## src/rtl/snake_pkg.sv

```systemverilog
// Shared types for the snake engine: movement directions, FSM states and
// the reverse-direction helper.
package snake_pkg;

    typedef enum logic [1:0] {
        DirUp    = 2'd0,
        DirDown  = 2'd1,
        DirLeft  = 2'd2,
        DirRight = 2'd3
    } dir_t;

    typedef enum logic [1:0] {
        IDLE,
        SCAN,
        DEAD,
        WON
    } state_t;

    // Up/down and left/right differ only in bit 0.
    function automatic dir_t opposite(dir_t d);
        return dir_t'(d ^ 2'b01);
    endfunction

endpackage

```

## src/rtl/dir_shiftreg.sv

```systemverilog
// Body direction store: push-front shift register with an indexed read port
// and a synchronous clear.
module dir_shiftreg #(
    parameter int unsigned WIDTH = 2,
    parameter int unsigned DEPTH = 32
) (
    input  logic                     clk,
    input  logic                     rst,
    input  logic                     push,
    input  logic [WIDTH-1:0]         push_data,
    input  logic [$clog2(DEPTH)-1:0] rd_idx,
    output logic [WIDTH-1:0]         rd_data
);

    logic [WIDTH-1:0] mem [DEPTH];

    always_ff @(posedge clk) begin
        if (rst) begin
            for (int i = 0; i < int'(DEPTH); i++) begin
                mem[i] <= '0;
            end
        end else if (push) begin
            mem[0] <= push_data;
            for (int i = 1; i < int'(DEPTH); i++) begin
                mem[i] <= mem[i-1];
            end
        end
    end

    assign rd_data = mem[rd_idx];

endmodule

```

## src/rtl/snake_engine.sv

```systemverilog
// Snake game engine: head movement, growth and a per-tick segment scan with
// self-collision detection. Define SNAKE_WRAP_EN for a toroidal playfield.
module snake_engine
    import snake_pkg::*;
#(
    parameter int unsigned GRID_W    = 16,
    parameter int unsigned GRID_H    = 12,
    parameter int unsigned MAX_LEN   = 32,
    parameter int unsigned GROW_STEP = 1,
    localparam int unsigned XW = $clog2(GRID_W),
    localparam int unsigned YW = $clog2(GRID_H),
    localparam int unsigned LW = $clog2(MAX_LEN + 1)
) (
    input  logic          clk,
    input  logic          rst,
    input  logic          i_tick,
    input  logic [1:0]    i_dir,
    input  logic          i_eat,
    output logic          o_busy,
    output logic          o_tick_done,
    output logic [XW-1:0] o_head_x,
    output logic [YW-1:0] o_head_y,
    output logic [XW-1:0] o_pos_x,
    output logic [YW-1:0] o_pos_y,
    output logic [1:0]    o_pos_dir,
    output logic          o_pos_first,
    output logic          o_pos_last,
    output logic          o_pos_valid,
    output logic [LW-1:0] o_length,
    output logic          o_failure,
    output logic          o_success
);

    localparam int unsigned IW = $clog2(MAX_LEN);

    state_t          state;
    dir_t            head_dir;
    logic [LW-1:0]   grow_pending;
    logic [LW-1:0]   grow_pending_d;
    logic [LW-1:0]   idx;
    dir_t            req_dir;
    dir_t            eff_dir;
    int              nx, ny, sx, sy, gp;
    logic            wall_hit;
    logic            grow;
    logic            accept;
    logic            hit;
    logic [1:0]      rd_data;

    assign o_busy = (state == SCAN);
    assign grow   = (grow_pending != '0) && (o_length < LW'(MAX_LEN));
    assign accept = (state == IDLE) && i_tick && !wall_hit;
    assign hit    = (idx != '0) && (o_pos_x == o_head_x) && (o_pos_y == o_head_y);

    // Candidate head cell for the effective direction.
    always_comb begin
        req_dir  = dir_t'(i_dir);
        eff_dir  = (req_dir == opposite(head_dir)) ? head_dir : req_dir;
        nx       = int'(o_head_x);
        ny       = int'(o_head_y);
        wall_hit = 1'b0;
        case (eff_dir)
            DirUp:   ny = ny - 1;
            DirDown: ny = ny + 1;
            DirLeft: nx = nx - 1;
            default: nx = nx + 1;
        endcase
`ifdef SNAKE_WRAP_EN
        if (nx < 0) nx = int'(GRID_W) - 1;
        if (nx >= int'(GRID_W)) nx = 0;
        if (ny < 0) ny = int'(GRID_H) - 1;
        if (ny >= int'(GRID_H)) ny = 0;
`else
        wall_hit = (nx < 0) || (nx >= int'(GRID_W)) || (ny < 0) || (ny >= int'(GRID_H));
`endif
    end

    // Next segment lies one step behind the current one, against its direction.
    always_comb begin
        sx = int'(o_pos_x);
        sy = int'(o_pos_y);
        case (dir_t'(o_pos_dir))
            DirUp:   sy = sy + 1;
            DirDown: sy = sy - 1;
            DirLeft: sx = sx + 1;
            default: sx = sx - 1;
        endcase
        if (sx < 0) sx = int'(GRID_W) - 1;
        if (sx >= int'(GRID_W)) sx = 0;
        if (sy < 0) sy = int'(GRID_H) - 1;
        if (sy >= int'(GRID_H)) sy = 0;
    end

    always_comb begin
        gp = int'(grow_pending);
        if (accept && grow) gp = gp - 1;
        if (i_eat) gp = gp + int'(GROW_STEP);
        if (gp > int'(MAX_LEN)) gp = int'(MAX_LEN);
        grow_pending_d = LW'(gp);
    end

    dir_shiftreg #(
        .WIDTH (2),
        .DEPTH (MAX_LEN)
    ) u_dirs (
        .clk       (clk),
        .rst       (rst),
        .push      (accept),
        .push_data (eff_dir),
        .rd_idx    (IW'(idx + LW'(1))),
        .rd_data   (rd_data)
    );

    always_ff @(posedge clk) begin
        if (rst) begin
            state        <= IDLE;
            head_dir     <= DirRight;
            o_head_x     <= XW'(GRID_W / 2);
            o_head_y     <= YW'(GRID_H / 2);
            o_length     <= LW'(1);
            grow_pending <= '0;
            idx          <= '0;
            o_pos_x      <= '0;
            o_pos_y      <= '0;
            o_pos_dir    <= '0;
            o_pos_first  <= 1'b0;
            o_pos_last   <= 1'b0;
            o_pos_valid  <= 1'b0;
            o_tick_done  <= 1'b0;
            o_failure    <= 1'b0;
            o_success    <= 1'b0;
        end else begin
            o_tick_done  <= 1'b0;
            grow_pending <= grow_pending_d;
            case (state)
                IDLE: begin
                    if (i_tick && wall_hit) begin
                        state     <= DEAD;
                        o_failure <= 1'b1;
                    end else if (accept) begin
                        state       <= SCAN;
                        head_dir    <= eff_dir;
                        o_head_x    <= XW'(nx);
                        o_head_y    <= YW'(ny);
                        idx         <= '0;
                        o_pos_valid <= 1'b1;
                        o_pos_x     <= XW'(nx);
                        o_pos_y     <= YW'(ny);
                        o_pos_dir   <= eff_dir;
                        o_pos_first <= 1'b1;
                        o_pos_last  <= !grow && (o_length == LW'(1));
                        if (grow) o_length <= o_length + LW'(1);
                    end
                end
                SCAN: begin
                    if (hit) begin
                        state       <= DEAD;
                        o_failure   <= 1'b1;
                        o_pos_valid <= 1'b0;
                        o_pos_first <= 1'b0;
                        o_pos_last  <= 1'b0;
                    end else if (o_pos_last) begin
                        o_pos_valid <= 1'b0;
                        o_pos_first <= 1'b0;
                        o_pos_last  <= 1'b0;
                        o_tick_done <= 1'b1;
                        if (o_length == LW'(MAX_LEN)) begin
                            state     <= WON;
                            o_success <= 1'b1;
                        end else begin
                            state <= IDLE;
                        end
                    end else begin
                        idx         <= idx + LW'(1);
                        o_pos_x     <= XW'(sx);
                        o_pos_y     <= YW'(sy);
                        o_pos_dir   <= rd_data;
                        o_pos_first <= 1'b0;
                        o_pos_last  <= (idx + LW'(2)) == o_length;
                    end
                end
                default: ;
            endcase
        end
    end

endmodule

```

## config.mk

```make
export PLATFORM = asap7
export DESIGN_NAME = snake_engine
export DESIGN_NICKNAME = d
export VERILOG_FILES = /design/src/rtl/snake_pkg.sv /design/src/rtl/dir_shiftreg.sv /design/src/rtl/snake_engine.sv
export SDC_FILE = /design/constraint.sdc
export NUM_CORES = 1
export LEC_CHECK = 0
export BUFFER_PORTS_ARGS = -buffer_cell BUFx4_ASAP7_75t_R
export CAP_MARGIN = 30
export CORE_UTILIZATION = 45
export CORNER = WC
export CTS_CLUSTER_DIAMETER = 20
export DETAILED_ROUTE_END_ITERATION = 16
export GPL_TIMING_DRIVEN = 0
export SLEW_MARGIN = 20
export SYNTH_ARGS = -nofsm -noshare
export SYNTH_HDL_FRONTEND = slang
export SYNTH_SLANG_ARGS = --single-unit
```

## constraint.sdc

```tcl
# times in ps, capacitances in fF
create_clock -name clk -period 810 [get_ports clk]
set_clock_uncertainty 5 [all_clocks]
set_input_delay 40.5 -clock clk [delete_from_list [all_inputs] [get_ports clk]]
set_output_delay 40.5 -clock clk [all_outputs]
set_load 0.5 [all_outputs]
```

Word-level counts from Yosys, hierarchy flattened

Memories as Yosys holds them, arrays and structs flattened.
Cells that the tools add are included.
W data, S select, Z words.

Bits in registers: 46
RAM bits: 64
Input port bits: 6
Word-level logic and storage cells: 217
Memories kept: 1

Multiplexer cells: 90
Magnitude comparators: 10
Reduce and logical (&&, ||, !) cells: 31
$add $sub $neg: 13
Eq/ne operators: 19
Bitwise logic cells: 36

Memories:

| name       | depth | bits a word | rd ports | clocked after memory_dff | write ports | RTL line           | RTL |
|---|---|---|---|---|---|---|---|
| u_dirs.mem | 32    | 2           | 32       | 0                        | 32          | dir_shiftreg.sv:15 | `logic [WIDTH-1:0] mem [DEPTH];` |

Operator list:

| cell                    | number |
|---|---|
| $pmux W32 S2            | 4 |
| $lt A32 B1 Y1 const B   | 4 |
| $mux W32                | 4 |
| $mux W2                 | 42 |
| $ge A32 B5 Y1 const B   | 2 |
| $ge A32 B6 Y1 const B   | 2 |
| $mux W4                 | 10 |
| $add A32 B2 Y32 const B | 1 |
| $gt A32 B7 Y1 const B   | 1 |
| $or A1 B1 Y1            | 32 |
| $mux W6                 | 5 |
| $add A4 B1 Y5 const B   | 4 |
| $sub A4 B1 Y5 const B   | 4 |
| $mux W1                 | 16 |
| $pmux W4 S2             | 2 |
| $add A6 B1 Y6 const B   | 2 |
| $pmux W6 S2             | 1 |
| $reduce_and A3 Y1       | 4 |
| $reduce_and A4 Y1       | 3 |
| $reduce_bool A6 Y1      | 2 |
| $eq A4 B4 Y1            | 2 |
| $logic_and A1 B1 Y1     | 8 |
| $ne A2 B2 Y1 const B    | 4 |
| $pmux W1 S2             | 4 |
| other kinds (21)        | 36 |

Longest topological paths before layout

Gate-level depths: netlist (run 1).

Depth in word-level cells: 18
Gate-level depth with buffers: 12

Modules after synthesis

Synthesis (run 1) repeated with hierarchy kept, for this count alone.

Cells, all modules: 851
Area total of the unflattened synthesis: 100.092 sq um

Modules (own cells, without submodules):

| module       | times used | cells an instance | sequential area each (sq um) | area each (sq um) |
|---|---|---|---|---|
| dir_shiftreg | 1          | 443               | 18.662                       | 50.972 |
| snake_engine | 1          | 408               | 13.414                       | 49.120 |

Least setup slack after synthesis (run 1)

Ideal clock, no wire load.

Path type: register to register
Start point: reg head_dir[1]
End point: reg grow_pending[0]
Cell stages (with the launch flop): 12
Clock period less this slack: 606.0 ps
Slack: 204.0 ps
Arrival: 574.1 ps
Data required time: 778.2 ps
Path buffers: 2
Cell sequence: DFFHQNx1 XOR2x2 OR3x2 AND4x1 AO221x2 AND4x2 BUFx12f NOR2x2 OR4x1 AOI22x1 OA211x2 BUFx6f

Cells in the longest elaborated chain, start to end: 17
Elaborated cells between the ends (all ways): 23
Classes of those cells: 1 x add/sub; 5 x order compare; 3 x eq/ne; 5 x mux; 9 x reduce/logical

Ends and longest elaborated chain:

| element                                          | RTL line            | RTL |
|---|---|---|
| start: declaration                               | snake_engine.sv:37  | `dir_t head_dir;` |
| start signal: assignment                         | snake_engine.sv:117 | `head_dir <= DirRight;` |
| start signal: assignment                         | snake_engine.sv:142 | `head_dir <= eff_dir;` |
| $eq A2 B2 Y1                                     | snake_engine.sv:58  | `eff_dir = (req_dir == opposite(head_dir)) ? head_dir : req_dir;` |
| $mux W2 *                                        | snake_engine.sv:58  |  |
| $eq A2 B1 Y1 or $logic_not A2 Y1 (tied branches) | snake_engine.sv:62  | `case (eff_dir)` |
| $reduce_or A2 Y1 (no source line)                | --                  |  |
| $pmux W32 S2                                     | snake_engine.sv:62  |  |
| $lt A32 B1 Y1 or $ge A32 B6 Y1 (tied branches)   | snake_engine.sv:74  | `wall_hit = (nx < 0) \|\| (nx >= int'(GRID_W)) \|\| (ny < 0) \|\| (ny >= int'(GRID_H));` |
| $logic_or A1 B1 Y1 (2 in a row)                  | snake_engine.sv:74  |  |
| $logic_or A1 B1 Y1 *                             | snake_engine.sv:74  |  |
| $logic_not A1 Y1 *                               | snake_engine.sv:52  | `assign accept = (state == IDLE) && i_tick && !wall_hit;` |
| $logic_and A1 B1 Y1 *                            | snake_engine.sv:52  |  |
| $logic_and A1 B1 Y1 *                            | snake_engine.sv:96  | `if (accept && grow) gp = gp - 1;` |
| $mux W32 *                                       | snake_engine.sv:96  |  |
| $add A32 B2 Y32                                  | snake_engine.sv:97  | `if (i_eat) gp = gp + int'(GROW_STEP);` |
| $mux W32 *                                       | snake_engine.sv:97  |  |
| $gt A32 B7 Y1                                    | snake_engine.sv:98  | `if (gp > int'(MAX_LEN)) gp = int'(MAX_LEN);` |
| $reduce_or A2 Y1 (no source line)                | --                  |  |
| end signal: assignment                           | snake_engine.sv:134 | `grow_pending <= grow_pending_d;` |
| end: declaration                                 | snake_engine.sv:38  | `logic [LW-1:0] grow_pending;` |

Every way passes the cells marked *; elsewhere a longest branch is shown, timed or not.
A chain may end at the register's enable or synchronous reset.

Final worst setup path (run 1)

Start point: reg head_dir[1]
End point: reg grow_pending[3]

The elaborated chain is that of the path after synthesis.

==> out/metrics.json, run 1 <==
{
  "total_standard_cell_area_after_synthesis": {"value": 99.64, "unit": "sq um"},
  "min_period_over_period": {"value": 81.29, "unit": "%"},
  "seq_area_frac_synth": {"value": 32.19, "unit": "%"},
  "final_common_cell": {"value": "BUFx2_ASAP7_75t_R"},
  "worst_ep_arrival_time": {"value": 738, "unit": "ps"},
  "wl": {"value": 2193, "unit": "um"},
  "critical_path_class": {"value": "register to register"},
  "globalRoute.totalOverflow": {"value": 0},
  "worst_r2r_path_depth": {"value": 11},
  "main_combinational_cell_family_by_area_after_synthesis": {"value": "compound AO/OA/AOI/OAI gates"},
  "synth-adder-area-share": {"value": 0, "unit": "%"},
  "worst_pin_slew": {"value": 124.3, "unit": "ps"},
  "cts_tree": {"value": "done"},
  "boundaryPins": {"value": 37},
  "min-delay-start": {"value": "rst"},
  "final_min_period": {"value": 658.5, "unit": "ps"},
  "cts.hold.buffers_added": {"value": 2},
  "grt_pass1_wl": {"value": 3428, "unit": "um"},
  "h_tree_depth": {"value": 3},
  "final_layout_size_suffix_gt1_share": {"value": 44.96, "unit": "%"},
  "layout.cell_area.non_filler": {"value": 108.8, "unit": "sq um"},
  "dr.pass1.iters": {"value": 6},
  "cpPeakStageDelay": {"value": 109, "unit": "ps"},
  "drt_drc_violations_left": {"value": 0},
  "floorplan.die_area": {"value": 284.9, "unit": "sq um"},
  "grt_setup_unrepaired": {"value": "no"},
  "crit-reg2reg-launch": {"value": "head_dir[1]"},
  "io_buffer_count": {"value": 36},
  "ys_async_sr_fraction": {"value": 0, "unit": "%"},
  "switching_share": {"value": 36.26, "unit": "%"},
  "worst_slew_margin_rel": {"value": 61.17, "unit": "%"},
  "part_of_the_power_in_the_clock_network": {"value": 12.4, "unit": "%"},
  "final_cell_mix": {"value": "119 x BUFx2_ASAP7_75t_R, 110 x DFFHQNx1_ASAP7_75t_R, 95 x INVx1_ASAP7_75t_R"},
  "die_height": {"value": 16.88, "unit": "um"},
  "setup-violations-final": {"value": 0},
  "post_synth_xor_area_fraction": {"value": 6.336, "unit": "%"},
  "hold_class": {"value": "input port to register"},
  "setup_total_negative_slack": {"value": 0, "unit": "ps"},
  "postRouteAntennaNets": {"value": 0},
  "track_usage": {"value": 9.392, "unit": "%"},
  "clk_latency": {"value": 106, "unit": "ps"},
  "critPathRequiredTime": {"value": 890, "unit": "ps"},
  "routed_wire_length_per_instance": {"value": 2.193, "unit": "um"},
  "worst_r2r_endpoint": {"value": "grow_pending[3]"},
  "floorplan.rows": {"value": 54},
  "cpLargestDelayFamily": {"value": "simple AND/OR/NAND/NOR gates"},
  "crit_path_end_kind": {"value": "register"},
  "crit_path_start_kind": {"value": "register"},
  "dominantRegCellSynth": {"value": "DFFHQNx1_ASAP7_75t_R"},
  "power_switching": {"value": 224.6, "unit": "uW"},
  "vias_per_cell": {"value": 7.319},
  "effective_utilization_at_floorplan": {"value": 46.02, "unit": "%"},
  "syn_inst": {"value": 838},
  "first_global_vias": {"value": 6595},
  "end_of_the_worst_hold_path": {"value": "o_head_x[3]"},
  "clock_tree.root_cell": {"value": "BUFx4_ASAP7_75t_R"},
  "pin_count_of_the_biggest_net_entering_global_routing": {"value": 20},
  "synthSimpleGateAreaFrac": {"value": 23.15, "unit": "%"},
  "largest_fanout_on_the_critical_path": {"value": 10},
  "synth.net_count": {"value": 844},
  "max-clock-path-buffers": {"value": 2},
  "outcome": {"value": "finished, final reports clean"},
  "routabilityCongestion": {"value": 0.5957},
  "timing_max_transition_violations_final": {"value": 0},
  "cp_cell_sequence": {"value": "XNOR2x1, NAND2x1, AND2x2, OA211x2, AND4x2, BUFx12f, NOR2x2, OR4x1, AOI22x1, OA211x2, BUFx6f"},
  "timing_hold_violations_final": {"value": 0},
  "achievable-frequency": {"value": 1519, "unit": "MHz"},
  "number_of_buffers_and_inverters_on_the_critical_path": {"value": 2},
  "numCtsBuffers": {"value": 9},
  "antenna_cells": {"value": 0},
  "num-nets-final": {"value": 893},
  "power.density": {"value": 5695, "unit": "nW/um^2"},
  "vdd.ir_drop.worst": {"value": 0.001598, "unit": "V"},
  "ff2ff_setup_slack": {"value": 152, "unit": "ps"},
  "pwr-share-seq": {"value": 35.7, "unit": "%"},
  "cts.sinks": {"value": 110},
  "cts_post_setup_buffers_inserted": {"value": 0},
  "area_fraction_in_compound_gates_after_synthesis": {"value": 23.32, "unit": "%"},
  "multi_input_area": {"value": 52.62, "unit": "sq um"},
  "cts_resized": {"value": 0},
  "coreArea": {"value": 216.5, "unit": "sq um"},
  "syn-mean-instance-area": {"value": 0.1189, "unit": "sq um"},
  "hold_slack": {"value": 7.303, "unit": "ps"},
  "route.vias.total": {"value": 7319},
  "dr.first_iter.drc_count": {"value": 168},
  "layout.filler_cells": {"value": 1165},
  "cell_internal_pwr": {"value": 393.5, "unit": "uW"},
  "power.static_leakage": {"value": 1440, "unit": "nW"},
  "hold_depth": {"value": 3},
  "synth_cell_types": {"value": 41},
  "fp.dieW": {"value": 16.88, "unit": "um"},
  "dpl-instance-area": {"value": 106.5, "unit": "sq um"},
  "detailedPlacementHpwl": {"value": 1598, "unit": "um"},
  "totalPowerFinal": {"value": 619.6, "unit": "uW"},
  "clk_pin_slew": {"value": 53, "unit": "ps"},
  "max_cap_violations": {"value": 0},
  "comb_power_share": {"value": 52.0, "unit": "%"},
  "cp_common_cell": {"value": "OA211x2_ASAP7_75t_R"},
  "ys_seq_elements": {"value": 110},
  "slowest_stage": {"value": "DFFHQNx1_ASAP7_75t_R"},
  "area_growth_syn_to_layout": {"value": 9.189, "unit": "%"},
  "area_taken_by_flip_flops_and_latches": {"value": 32.08, "unit": "sq um"},
  "ys.warnings.count": {"value": 1}
}
cell families after synthesis:
group                  count (synthesis)
XOR/XNOR                              39
AO/OA/AOI/OAI                        202
buffers and inverters                233
AND/OR/NAND/NOR                      254
flip-flops                           110
how the worst max path moves through the flow:
stage	from	endpoint	slack, ps	depth (start not counted)
floorplan	head_dir[1]	grow_pending[0]	204	11
global placement	head_dir[1]	grow_pending[3]	167	11
detailed placement	head_dir[1]	grow_pending[2]	164	11
CTS	head_dir[1]	grow_pending[2]	154	11
global route	head_dir[1]	grow_pending[3]	133	11
finish	head_dir[1]	grow_pending[3]	152	11
state kept, by name, indices dropped and copies added (netlist names):
register and flops:
grow_pending 6, head_dir 2, idx 6, o_failure 1
o_head_x 4, o_head_y 4, o_length 6, o_pos_dir 2
o_pos_first 1, o_pos_last 1, o_pos_valid 1, o_pos_x 4
o_pos_y 4, o_success 1, o_tick_done 1, state 2
u_dirs.mem 64
layer usage:
metal	routed length [um]	up-vias	global-route usage, %
M2	878	4070	21.66
M1	-	2859	-
M6	0	0	0
M7	0	-	0
M5	36	0	1.715
M4	158	40	1.946
M3	1120	350	20.02
cell type report:
| class | count | share of cell area (%) |
|---|---|---|
| Sequential cell | 110 | 29.48 |
| Clock buffer | 10 | 1.246 |
| Buffer | 132 | 9.582 |
| Tap cell | 108 | 2.895 |
| Clock inverter | 6 | 0.7639 |
| Multi-Input combinational cell | 495 | 48.37 |
| Inverter | 101 | 4.154 |
| Timing Repair Buffer | 38 | 3.511 |
cell usage after synthesis, drive strengths merged, types with 10 or more instances:
master / instances / area [sq um]
AND2: 27 / 2.362
NOR2: 20 / 1.866
NAND2: 89 / 7.844
AO21: 37 / 3.237
OA22: 10 / 1.458
XOR2: 14 / 2.245
OA211: 92 / 10.73
OR3: 38 / 3.339
AND4: 17 / 1.750
BUF: 132 / 10.42
DFFHQN: 110 / 32.08
OR2: 18 / 1.575
OA21: 20 / 2.041
INV: 101 / 4.520
XNOR2: 25 / 4.068
AND3: 29 / 2.537
power groups by stage:
stage	Sequential, mW	Combinational, mW	Clock (mW)
3_5_place_dp	0.227	0.320	0
4_1_cts	0.221	0.322	0.0778
3_3_place_gp	0.227	0.317	0
2_1_floorplan	0.222	0.270	0
6_report	0.221	0.322	0.0768
5_1_grt	0.224	0.337	0.0815
through the flow:
stage / utilization, % / setup WS (ps) / cells
after floorplan: - / 204.0 / 838
after global placement: 49.17 / 167.1 / 982
after detailed placement: 49.17 / 163.8 / 982
after CTS: 50.25 / 154.2 / 1000
after global routing: 50.25 / 133.1 / 1000
final: 50.25 / 151.5 / 1000
tightest hold or removal path, stage by stage:
cell and delay [ps]:
BUFx2_ASAP7_75t_R 23, BUFx4_ASAP7_75t_R 42, OR2x2_ASAP7_75t_R 36
Note: power is estimated with default switching activity, not from simulation.
==> inputs of run 2 (changes only) <==
--- a/config.mk
+++ b/config.mk
@@ -5,6 +5,7 @@
 export SDC_FILE = /design/constraint.sdc
 export NUM_CORES = 1
 export LEC_CHECK = 0
+export ABC_AREA = 1
 export BUFFER_PORTS_ARGS = -buffer_cell BUFx4_ASAP7_75t_R
 export CAP_MARGIN = 30
 export CORE_UTILIZATION = 45
==> constraint.sdc (replaced) <==
# times in ps, capacitances in fF
create_clock -name clk -period 670 [get_ports clk]
set_clock_uncertainty 5 [all_clocks]
set_input_delay 33.5 -clock clk [delete_from_list [all_inputs] [get_ports clk]]
set_output_delay 33.5 -clock clk [all_outputs]
set_load 0.5 [all_outputs]
==> run 2 against run 1 <==
  * Largest cell class unchanged
  * Synthesized cell count decreased by 15%
  * Critical path type unchanged
  * Global-route usage shrank 0.78 points
  * Flip-flop and latch count stayed put
  * Register-to-register slack got worse by 140 ps
  * Utilization up 1.1 points
  * Worst hold slack improved by 11 ps
  * Largest power group unchanged
  * Total power decreased by 5.8%
  * Fmax barely moved
  * Critical endpoint is now grow_pending[1]
  * Non-clock buffer count shrank 69
  * Final area decreased by 6.2%
  * Sequential share of layout area up 2.0 points
==> out/metrics.json, run 2 <==
{
  "final_common_cell": {"value": "INVx1_ASAP7_75t_R"},
  "setup-violations-final": {"value": 0, "change": "unchanged"},
  "slowest_stage": {"value": "DFFHQNx1_ASAP7_75t_R"},
  "clk_pin_slew": {"value": 53, "unit": "ps", "change": "about the same"},
  "synth_area_leaders": {"value": "DFFHQNx1_ASAP7_75t_R 35%, AO22x1_ASAP7_75t_R 11%, INVx1_ASAP7_75t_R 6.4%"},
  "drt_drc_violations_left": {"value": 0, "change": "unchanged"},
  "cpLargestDelayFamily": {"value": "simple AND/OR/NAND/NOR gates"},
  "floorplan.die_area": {"value": 262.6, "unit": "sq um", "change": "-7.8%"},
  "effective_utilization_at_floorplan": {"value": 45.72, "unit": "%", "change": "-0.30 points"},
  "area_growth_syn_to_layout": {"value": 12.33, "unit": "%"},
  "regMostFlops": {"value": "u_dirs.mem"},
  "synthDominantAreaCellType": {"value": "DFFHQNx1_ASAP7_75t_R"},
  "number_of_buffers_and_inverters_on_the_critical_path": {"value": 1, "change": "-1"},
  "worst_ep_arrival_time": {"value": 733, "unit": "ps", "change": "-5 ps"},
  "floorplan.rows": {"value": 52, "change": "-3.7%"},
  "cts_tree": {"value": "done"},
  "track_usage": {"value": 8.611, "unit": "%", "change": "-0.78 points"},
  "cp_cell_sequence": {"value": "BUFx6f, AND2x2, OAI21x1, NAND3x1, NAND2x1, NAND2x2, NAND2x2, NAND3x2, NOR3x1, XOR2x2, NOR2x2, XOR2x1, NOR2x1, AOI21x1, NOR3x1"},
  "synth_top_cell_area_share": {"value": 35.32, "unit": "%", "change": "+3.1 points"},
  "dr.first_iter.drc_count": {"value": 111, "change": "-34%"},
  "seq_area_frac_synth": {"value": 35.32, "unit": "%", "change": "+3.1 points"},
  "total_standard_cell_area_after_synthesis": {"value": 90.82, "unit": "sq um", "change": "-8.9%"},
  "synth_cell_types": {"value": 39, "change": "-4.9%"},
  "ys_async_sr_fraction": {"value": 0, "unit": "%", "change": "unchanged"},
  "hold_slack": {"value": 17.89, "unit": "ps", "change": "+10.59 ps"},
  "first_global_vias": {"value": 5888, "change": "-11%"},
  "wl": {"value": 1836, "unit": "um", "change": "-16%"},
  "cts.sinks": {"value": 110, "change": "unchanged"},
  "final_cell_mix": {"value": "127 x INVx1_ASAP7_75t_R, 110 x DFFHQNx1_ASAP7_75t_R, 79 x AO22x1_ASAP7_75t_R"},
  "syn-mean-instance-area": {"value": 0.1274, "unit": "sq um", "change": "+7.1%"},
  "synth.net_count": {"value": 719, "change": "-15%"},
  "worst_pin_slew": {"value": 136.8, "unit": "ps", "change": "+12.53 ps"},
  "hold_class": {"value": "input port to register"},
  "final_layout_size_suffix_gt1_share": {"value": 30.96, "unit": "%", "change": "-14 points"},
  "syn_inst": {"value": 713, "change": "-15%"},
  "outcome": {"value": "finished, final reports clean"},
  "vdd.ir_drop.worst": {"value": 0.001739, "unit": "V", "change": "+8.8%"},
  "critical_path_class": {"value": "register to register"},
  "max-clock-path-buffers": {"value": 2, "change": "unchanged"},
  "power.static_leakage": {"value": 1207, "unit": "nW", "change": "-16%"},
  "timing_hold_violations_final": {"value": 0, "change": "unchanged"},
  "pin_count_of_the_biggest_net_entering_global_routing": {"value": 21, "change": "+5.0%"},
  "dr.pass1.iters": {"value": 4, "change": "-2"},
  "detailedPlacementHpwl": {"value": 1360, "unit": "um", "change": "-15%"},
  "dominantRegCellSynth": {"value": "DFFHQNx1_ASAP7_75t_R"},
  "final_min_period": {"value": 658.8, "unit": "ps", "change": "+0.3390 ps"},
  "fp.dieW": {"value": 16.21, "unit": "um", "change": "-4.0%"},
  "clk_latency": {"value": 103, "unit": "ps", "change": "-3 ps"},
  "boundaryPins": {"value": 37, "change": "unchanged"},
  "die_height": {"value": 16.21, "unit": "um", "change": "-4.0%"},
  "max_cap_violations": {"value": 0, "change": "unchanged"},
  "coreArea": {"value": 198.6, "unit": "sq um", "change": "-8.3%"},
  "power.density": {"value": 5721, "unit": "nW/um^2", "change": "+0.45%"},
  "setup_total_negative_slack": {"value": 0, "unit": "ps", "change": "unchanged"},
  "h_tree_depth": {"value": 3, "change": "unchanged"},
  "worst_slew_margin_rel": {"value": 57.25, "unit": "%", "change": "-3.9 points"},
  "clock_tree.root_cell": {"value": "BUFx4_ASAP7_75t_R"},
  "largest_fanout_on_the_critical_path": {"value": 7, "change": "-3"},
  "totalPowerFinal": {"value": 583.6, "unit": "uW", "change": "-5.8%"},
  "post-place-cells": {"value": 851, "change": "-13%"},
  "grt_pass1_wl": {"value": 2905, "unit": "um", "change": "-15%"},
  "crit_path_end_kind": {"value": "register"},
  "critPathRequiredTime": {"value": 744, "unit": "ps", "change": "-146 ps"},
  "min_period_over_period": {"value": 98.33, "unit": "%", "change": "+17 points"},
  "io_buffer_count": {"value": 34, "change": "-5.6%"},
  "achievable-frequency": {"value": 1518, "unit": "MHz", "change": "about the same"},
  "timing_max_transition_violations_final": {"value": 0, "change": "unchanged"},
  "grt_setup_unrepaired": {"value": "yes"},
  "ys.warnings.count": {"value": 1, "change": "unchanged"},
  "globalRoute.totalOverflow": {"value": 0, "change": "unchanged"},
  "crit_path_start_kind": {"value": "register"},
  "synth.cells.most_frequent": {"value": "133 x INVx1_ASAP7_75t_R, 110 x DFFHQNx1_ASAP7_75t_R, 79 x AO22x1_ASAP7_75t_R, 41 x AO21x1_ASAP7_75t_R, 39 x NAND2x1_ASAP7_75t_R"},
  "num-nets-final": {"value": 786, "change": "-12%"},
  "antenna_cells": {"value": 0, "change": "unchanged"},
  "largest_register_ffs": {"value": 64, "change": "unchanged"},
  "ys_seq_elements": {"value": 110, "change": "unchanged"},
  "routabilityCongestion": {"value": 0.5893, "change": "-1.1%"},
  "route.vias.total": {"value": 6214, "change": "-15%"},
  "synthMostInstantiatedCell": {"value": "INVx1_ASAP7_75t_R"},
  "vias_per_cell": {"value": 6.990, "change": "-4.5%"},
  "layout.cells.non_filler": {"value": 889, "change": "-11%"},
  "cpPeakStageDelay": {"value": 89, "unit": "ps", "change": "-20 ps"},
  "numCtsBuffers": {"value": 9, "change": "unchanged"},
  "postRouteAntennaNets": {"value": 0, "change": "unchanged"},
  "routed_wire_length_per_instance": {"value": 2.065, "unit": "um", "change": "-5.8%"}
}
## run 2: cell count changes after synthesis, sizes merged, moves of 18 or more
cell and delta:
NAND2 -42, NOR2 +22, OA211 -75, OR2 -18, OR3 -30, BUF -87, AO22 +72, INV +39
## run 2: worst paths after layout
check	cells after the start	startpoint	slack, ps	endpoint
setup / recovery	15	head_dir[1]	11	grow_pending[1]
hold / removal	5	rst	18	o_length[4]
setup reg to reg	15	head_dir[1]	11	grow_pending[1]
hold reg to reg	1	u_dirs.mem[29][1]	67	u_dirs.mem[30][1]
## run 2: per-stage QoR
| stage | worst slack [ps] | area (sq um) | utilization [%] |
|---|---|---|---|
| 4_1_cts | 0.5814 | 101.3 | 50.99 |
| 3_3_place_gp | -13.80 | 97.32 | 48.99 |
| 6_report | 11.20 | 102.0 | 51.36 |
| 3_5_place_dp | -19.58 | 97.32 | 48.99 |
| 2_1_floorplan | 41.00 | 90.82 | - |
| 5_1_grt | -16.14 | 102.0 | 51.36 |
## run 2: layout make-up
type	count	area, sq um
Fill cell	1025	96.62
Multi-Input combinational cell	418	49.05
Sequential cell	110	32.08
Inverter	140	6.342
Timing Repair Buffer	56	5.220
Buffer	45	3.689
Tap cell	104	3.033
Clock buffer	10	1.356
Clock inverter	6	1.254
## run 2: layer usage
| layer | wire length (um) | track usage, % | vias up | share of wire (%) |
|---|---|---|---|---|
| M1 | - | - | 2518 | - |
| M4 | 119 | 2.301 | 42 | 6.5 |
| M3 | 936 | 18.33 | 248 | 51 |
| M7 | 0 | 0 | - | 0 |
| M6 | 0 | 0 | 0 | 0 |
| M2 | 742 | 19.12 | 3406 | 40 |
| M5 | 38 | 1.893 | 0 | 2.1 |
## run 2: repair_timing
action / CTS / global route
setup buffers: 9 / 7
hold endpoints to repair: 7 / 1
setup endpoints to repair: 10 / 26
hold buffers: 5 / 1
gates resized for setup: 4 / 7
pin swaps: 7 / 10
## run 2: cells by family after synthesis
logic type	Yosys count	synth area share (%)
AOI/OAI and AO/OA	227	29.76
xor gates and xnor gates	34	6.052
buffers and inverters	185	10.93
DFF	110	35.32
and+or+nand+nor	157	17.93
## run 2: worst reg2reg max path, delay by kind of cell, from the launching register on
family,cells,stage delay [ps]
AO/OA/AOI/OAI,2,63
AND/OR/NAND/NOR,10,334
XOR/XNOR,2,110
flip-flops,1,89
buffers and inverters,1,36
## run 2: power by group
| part | switching (mW) | leakage [nW] | internal (mW) |
|---|---|---|---|
| sequential | 0.0150 | 289 | 0.181 |
| clock | 0.0572 | 37.0 | 0.0366 |
| combinational | 0.154 | 881 | 0.139 |
==> inputs of run 3 (changes only) <==
--- a/config.mk
+++ b/config.mk
@@ -13,6 +13,7 @@
 export CTS_CLUSTER_DIAMETER = 20
 export DETAILED_ROUTE_END_ITERATION = 16
 export GPL_TIMING_DRIVEN = 0
+export PLACE_DENSITY_LB_ADDON = 0.08
 export SLEW_MARGIN = 20
 export SYNTH_ARGS = -nofsm -noshare
 export SYNTH_HDL_FRONTEND = slang
==> run 3 against run 2 <==
  * The run now ends with negative setup slack unresolved
  * Critical path depth did not move
  * Non-clock buffer count rose by 3
  * Largest power group unchanged
  * Sequential share of layout area fell by 0.21 points
  * Register-to-register slack got worse by 15 ps
  * Sequential power barely moved
  * Global-route usage rose by 0.13 points
  * Clock-buffer cell count rose by 1
==> out/metrics.json, run 3 (synthesized netlist as in run 2, its figures left out) <==
{
  "route.vias.total": {"value": 6293, "change": "+1.3%"},
  "area_growth_syn_to_layout": {"value": 13.08, "unit": "%"},
  "effective_utilization_at_floorplan": {"value": 45.72, "unit": "%", "change": "unchanged"},
  "final_layout_size_suffix_gt1_share": {"value": 31.47, "unit": "%", "change": "+0.52 points"},
  "routed_wire_length_per_instance": {"value": 2.076, "unit": "um", "change": "+0.53%"},
  "die_height": {"value": 16.21, "unit": "um", "change": "unchanged"},
  "floorplan.rows": {"value": 52, "change": "unchanged"},
  "outcome": {"value": "finished, violations left"},
  "power_switching": {"value": 227.5, "unit": "uW", "change": "+0.64%"},
  "largest_fanout_on_the_critical_path": {"value": 7, "change": "unchanged"},
  "totalPowerFinal": {"value": 588.9, "unit": "uW", "change": "+0.91%"},
  "num-nets-final": {"value": 789, "change": "+0.38%"},
  "track_usage": {"value": 8.744, "unit": "%", "change": "+0.13 points"},
  "clk_pin_slew": {"value": 54, "unit": "ps", "change": "about the same"},
  "slowest_stage": {"value": "DFFHQNx1_ASAP7_75t_R"},
  "floorplan.die_area": {"value": 262.6, "unit": "sq um", "change": "unchanged"},
  "global_route.peak_usage_layer": {"value": "M2"},
  "setup-violations-final": {"value": 4, "change": "+4"},
  "min_period_over_period": {"value": 100.6, "unit": "%", "change": "+2.2 points"},
  "h_tree_depth": {"value": 3, "change": "unchanged"},
  "drt_drc_violations_left": {"value": 0, "change": "unchanged"},
  "boundaryPins": {"value": 37, "change": "unchanged"},
  "wl": {"value": 1852, "unit": "um", "change": "+0.87%"},
  "worst_pin_slew": {"value": 139.1, "unit": "ps", "change": "+2.304 ps"},
  "pin_count_of_the_biggest_net_entering_global_routing": {"value": 21, "change": "unchanged"},
  "setup_total_negative_slack": {"value": -9.349, "unit": "ps", "change": "-9.349 ps"},
  "globalRoute.totalOverflow": {"value": 0, "change": "unchanged"},
  "cp_cell_sequence": {"value": "BUFx6f, AND2x4, OAI21x1, NAND2x2, OAI21x1, NAND2x1, NAND2x2, NAND3x2, NOR3x1, XOR2x2, NOR2x2, XOR2x1, NOR2x1, AOI21x1, NOR3x1"},
  "use_m2": {"value": 20.27, "unit": "%", "change": "+1.2 points"},
  "power.static_leakage": {"value": 1212, "unit": "nW", "change": "+0.39%"},
  "cts.sinks": {"value": 110, "change": "unchanged"},
  "cts_tree": {"value": "done"},
  "postRouteAntennaNets": {"value": 0, "change": "unchanged"},
  "routabilityCongestion": {"value": 0.5802, "change": "-1.5%"},
  "final_common_cell": {"value": "INVx1_ASAP7_75t_R"},
  "pwr-share-seq": {"value": 33.2, "unit": "%", "change": "-0.4 points"},
  "grt_setup_unrepaired": {"value": "yes"},
  "hold_class": {"value": "input port to register"},
  "layout.filler_cells": {"value": 1079, "change": "+5.3%"},
  "largest_register_ffs": {"value": 64, "change": "unchanged"},
  "io_buffer_count": {"value": 34, "change": "unchanged"},
  "crit_path_start_kind": {"value": "register"},
  "vdd.ir_drop.worst": {"value": 0.001571, "unit": "V", "change": "-9.6%"},
  "final_cell_mix": {"value": "126 x INVx1_ASAP7_75t_R, 110 x DFFHQNx1_ASAP7_75t_R, 79 x AO22x1_ASAP7_75t_R"},
  "fp.dieW": {"value": 16.21, "unit": "um", "change": "unchanged"},
  "coreArea": {"value": 198.6, "unit": "sq um", "change": "unchanged"},
  "final_critical_path_setup_slack": {"value": -3.864, "unit": "ps", "change": "-15.07 ps"},
  "achievable-frequency": {"value": 1484, "unit": "MHz", "change": "-2.2%"},
  "final_min_period": {"value": 673.9, "unit": "ps", "change": "+15.07 ps"},
  "dr.first_iter.drc_count": {"value": 132, "change": "+19%"},
  "regMostFlops": {"value": "u_dirs.mem"},
  "max_cap_violations": {"value": 0, "change": "unchanged"},
  "clk_latency": {"value": 103, "unit": "ps", "change": "about the same"},
  "detailedPlacementHpwl": {"value": 1367, "unit": "um", "change": "+0.53%"},
  "power.density": {"value": 5734, "unit": "nW/um^2", "change": "+0.23%"},
  "antenna_cells": {"value": 0, "change": "unchanged"},
  "cpPeakStageDelay": {"value": 89, "unit": "ps", "change": "about the same"},
  "critical_path_class": {"value": "register to register"},
  "timing_max_transition_violations_final": {"value": 0, "change": "unchanged"},
  "part_of_the_power_in_the_clock_network": {"value": 16.3, "unit": "%", "change": "+0.2 points"},
  "hold_slack": {"value": 9.529, "unit": "ps", "change": "-8.366 ps"},
  "worst_ep_arrival_time": {"value": 748, "unit": "ps", "change": "+15 ps"},
  "layout.core_utilization": {"value": 51.70, "unit": "%", "change": "+0.34 points"},
  "m4_usage": {"value": 1.898, "unit": "%", "change": "-0.40 points"},
  "comb_power_share": {"value": 50.4, "unit": "%", "change": "about the same"},
  "timing_hold_violations_final": {"value": 0, "change": "unchanged"},
  "vias_per_cell": {"value": 7.055, "change": "+0.93%"},
  "grt_pass1_wl": {"value": 2969, "unit": "um", "change": "+2.2%"},
  "numCtsBuffers": {"value": 9, "change": "unchanged"},
  "switching_share": {"value": 38.63, "unit": "%", "change": "-0.10 points"},
  "dr.pass1.iters": {"value": 4, "change": "unchanged"},
  "gr-usage-m3": {"value": 18.49, "unit": "%", "change": "+0.16 points"},
  "failed_checks": {"value": "negative setup slack"},
  "crit_path_end_kind": {"value": "register"},
  "clock_tree.root_cell": {"value": "BUFx4_ASAP7_75t_R"},
  "max-clock-path-buffers": {"value": 2, "change": "unchanged"},
  "critPathRequiredTime": {"value": 744, "unit": "ps", "change": "about the same"},
  "worst_slew_margin_rel": {"value": 56.53, "unit": "%", "change": "-0.72 points"},
  "first_global_vias": {"value": 6016, "change": "+2.2%"},
  "cell_internal_pwr": {"value": 360.2, "unit": "uW", "change": "+1.1%"}
}
[run 3: worst paths after layout]
path / startpoint / endpoint / slack (ps) / cells past startpoint
max: head_dir[1] / grow_pending[2] / -4 / 15
min: i_dir[0] / head_dir[0] / 10 / 5
max reg2reg: head_dir[1] / grow_pending[2] / -4 / 15
min reg2reg: u_dirs.mem[30][0] / u_dirs.mem[31][0] / 74 / 1
[run 3: routing by layer]
layer | wire length, um | vias up
M6 | 0 | 0
M2 | 785 | 3513
M5 | 29 | 0
M3 | 949 | 222
M1 | - | 2525
M7 | 0 | -
M4 | 87 | 33
[run 3: per-stage QoR]
| stage | setup WS [ps] | cell area (sq um) | cells |
|---|---|---|---|
| floorplan | 41.00 | 90.82 | 713 |
| global placement | -16.35 | 97.32 | 851 |
| finish | -3.864 | 102.7 | 892 |
| CTS | -4.667 | 101.9 | 885 |
| global route | -29.61 | 102.7 | 892 |
| detailed placement | -26.14 | 97.32 | 851 |
[run 3: cell type report]
class,count,area [sq um],share of cell area [%]
inverter,140,6.371,6.204
clock buffer,11,1.473,1.434
multi-input combinational,418,49.18,47.88
tap,104,3.033,2.953
clock inverter,5,1.458,1.420
buffer,45,3.732,3.634
sequential,110,32.08,31.23
timing repair buffer,59,5.380,5.238
[run 3: what timing repair did]
| action | 4_1_cts | 5_1_grt |
|---|---|---|
| hold buffers | 5 | 1 |
| resized for setup | 6 | 10 |
| pin swaps | 17 | 20 |
| setup buffers | 13 | 6 |
| hold endpoints to repair | 7 | 1 |
| setup endpoints to repair | 11 | 31 |
[run 3: power by group through the flow]
| stage | registers [mW] | logic (mW) | clock network (mW) |
|---|---|---|---|
| after floorplan | 0.201 | 0.233 | 0 |
| after global placement | 0.203 | 0.279 | 0 |
| after detailed placement | 0.203 | 0.282 | 0 |
| after CTS | 0.196 | 0.293 | 0.0973 |
| after global routing | 0.197 | 0.312 | 0.102 |
| final | 0.196 | 0.297 | 0.0961 |
[run 3: critical path: cells and delay by family (launching register included)]
kind,cells,cell delay (ps)
AO/OA/AOI/OAI,3,86
XOR/XNOR,2,113
buffers and inverters,1,36
flip-flops,1,89
AND/OR/NAND/NOR,9,313
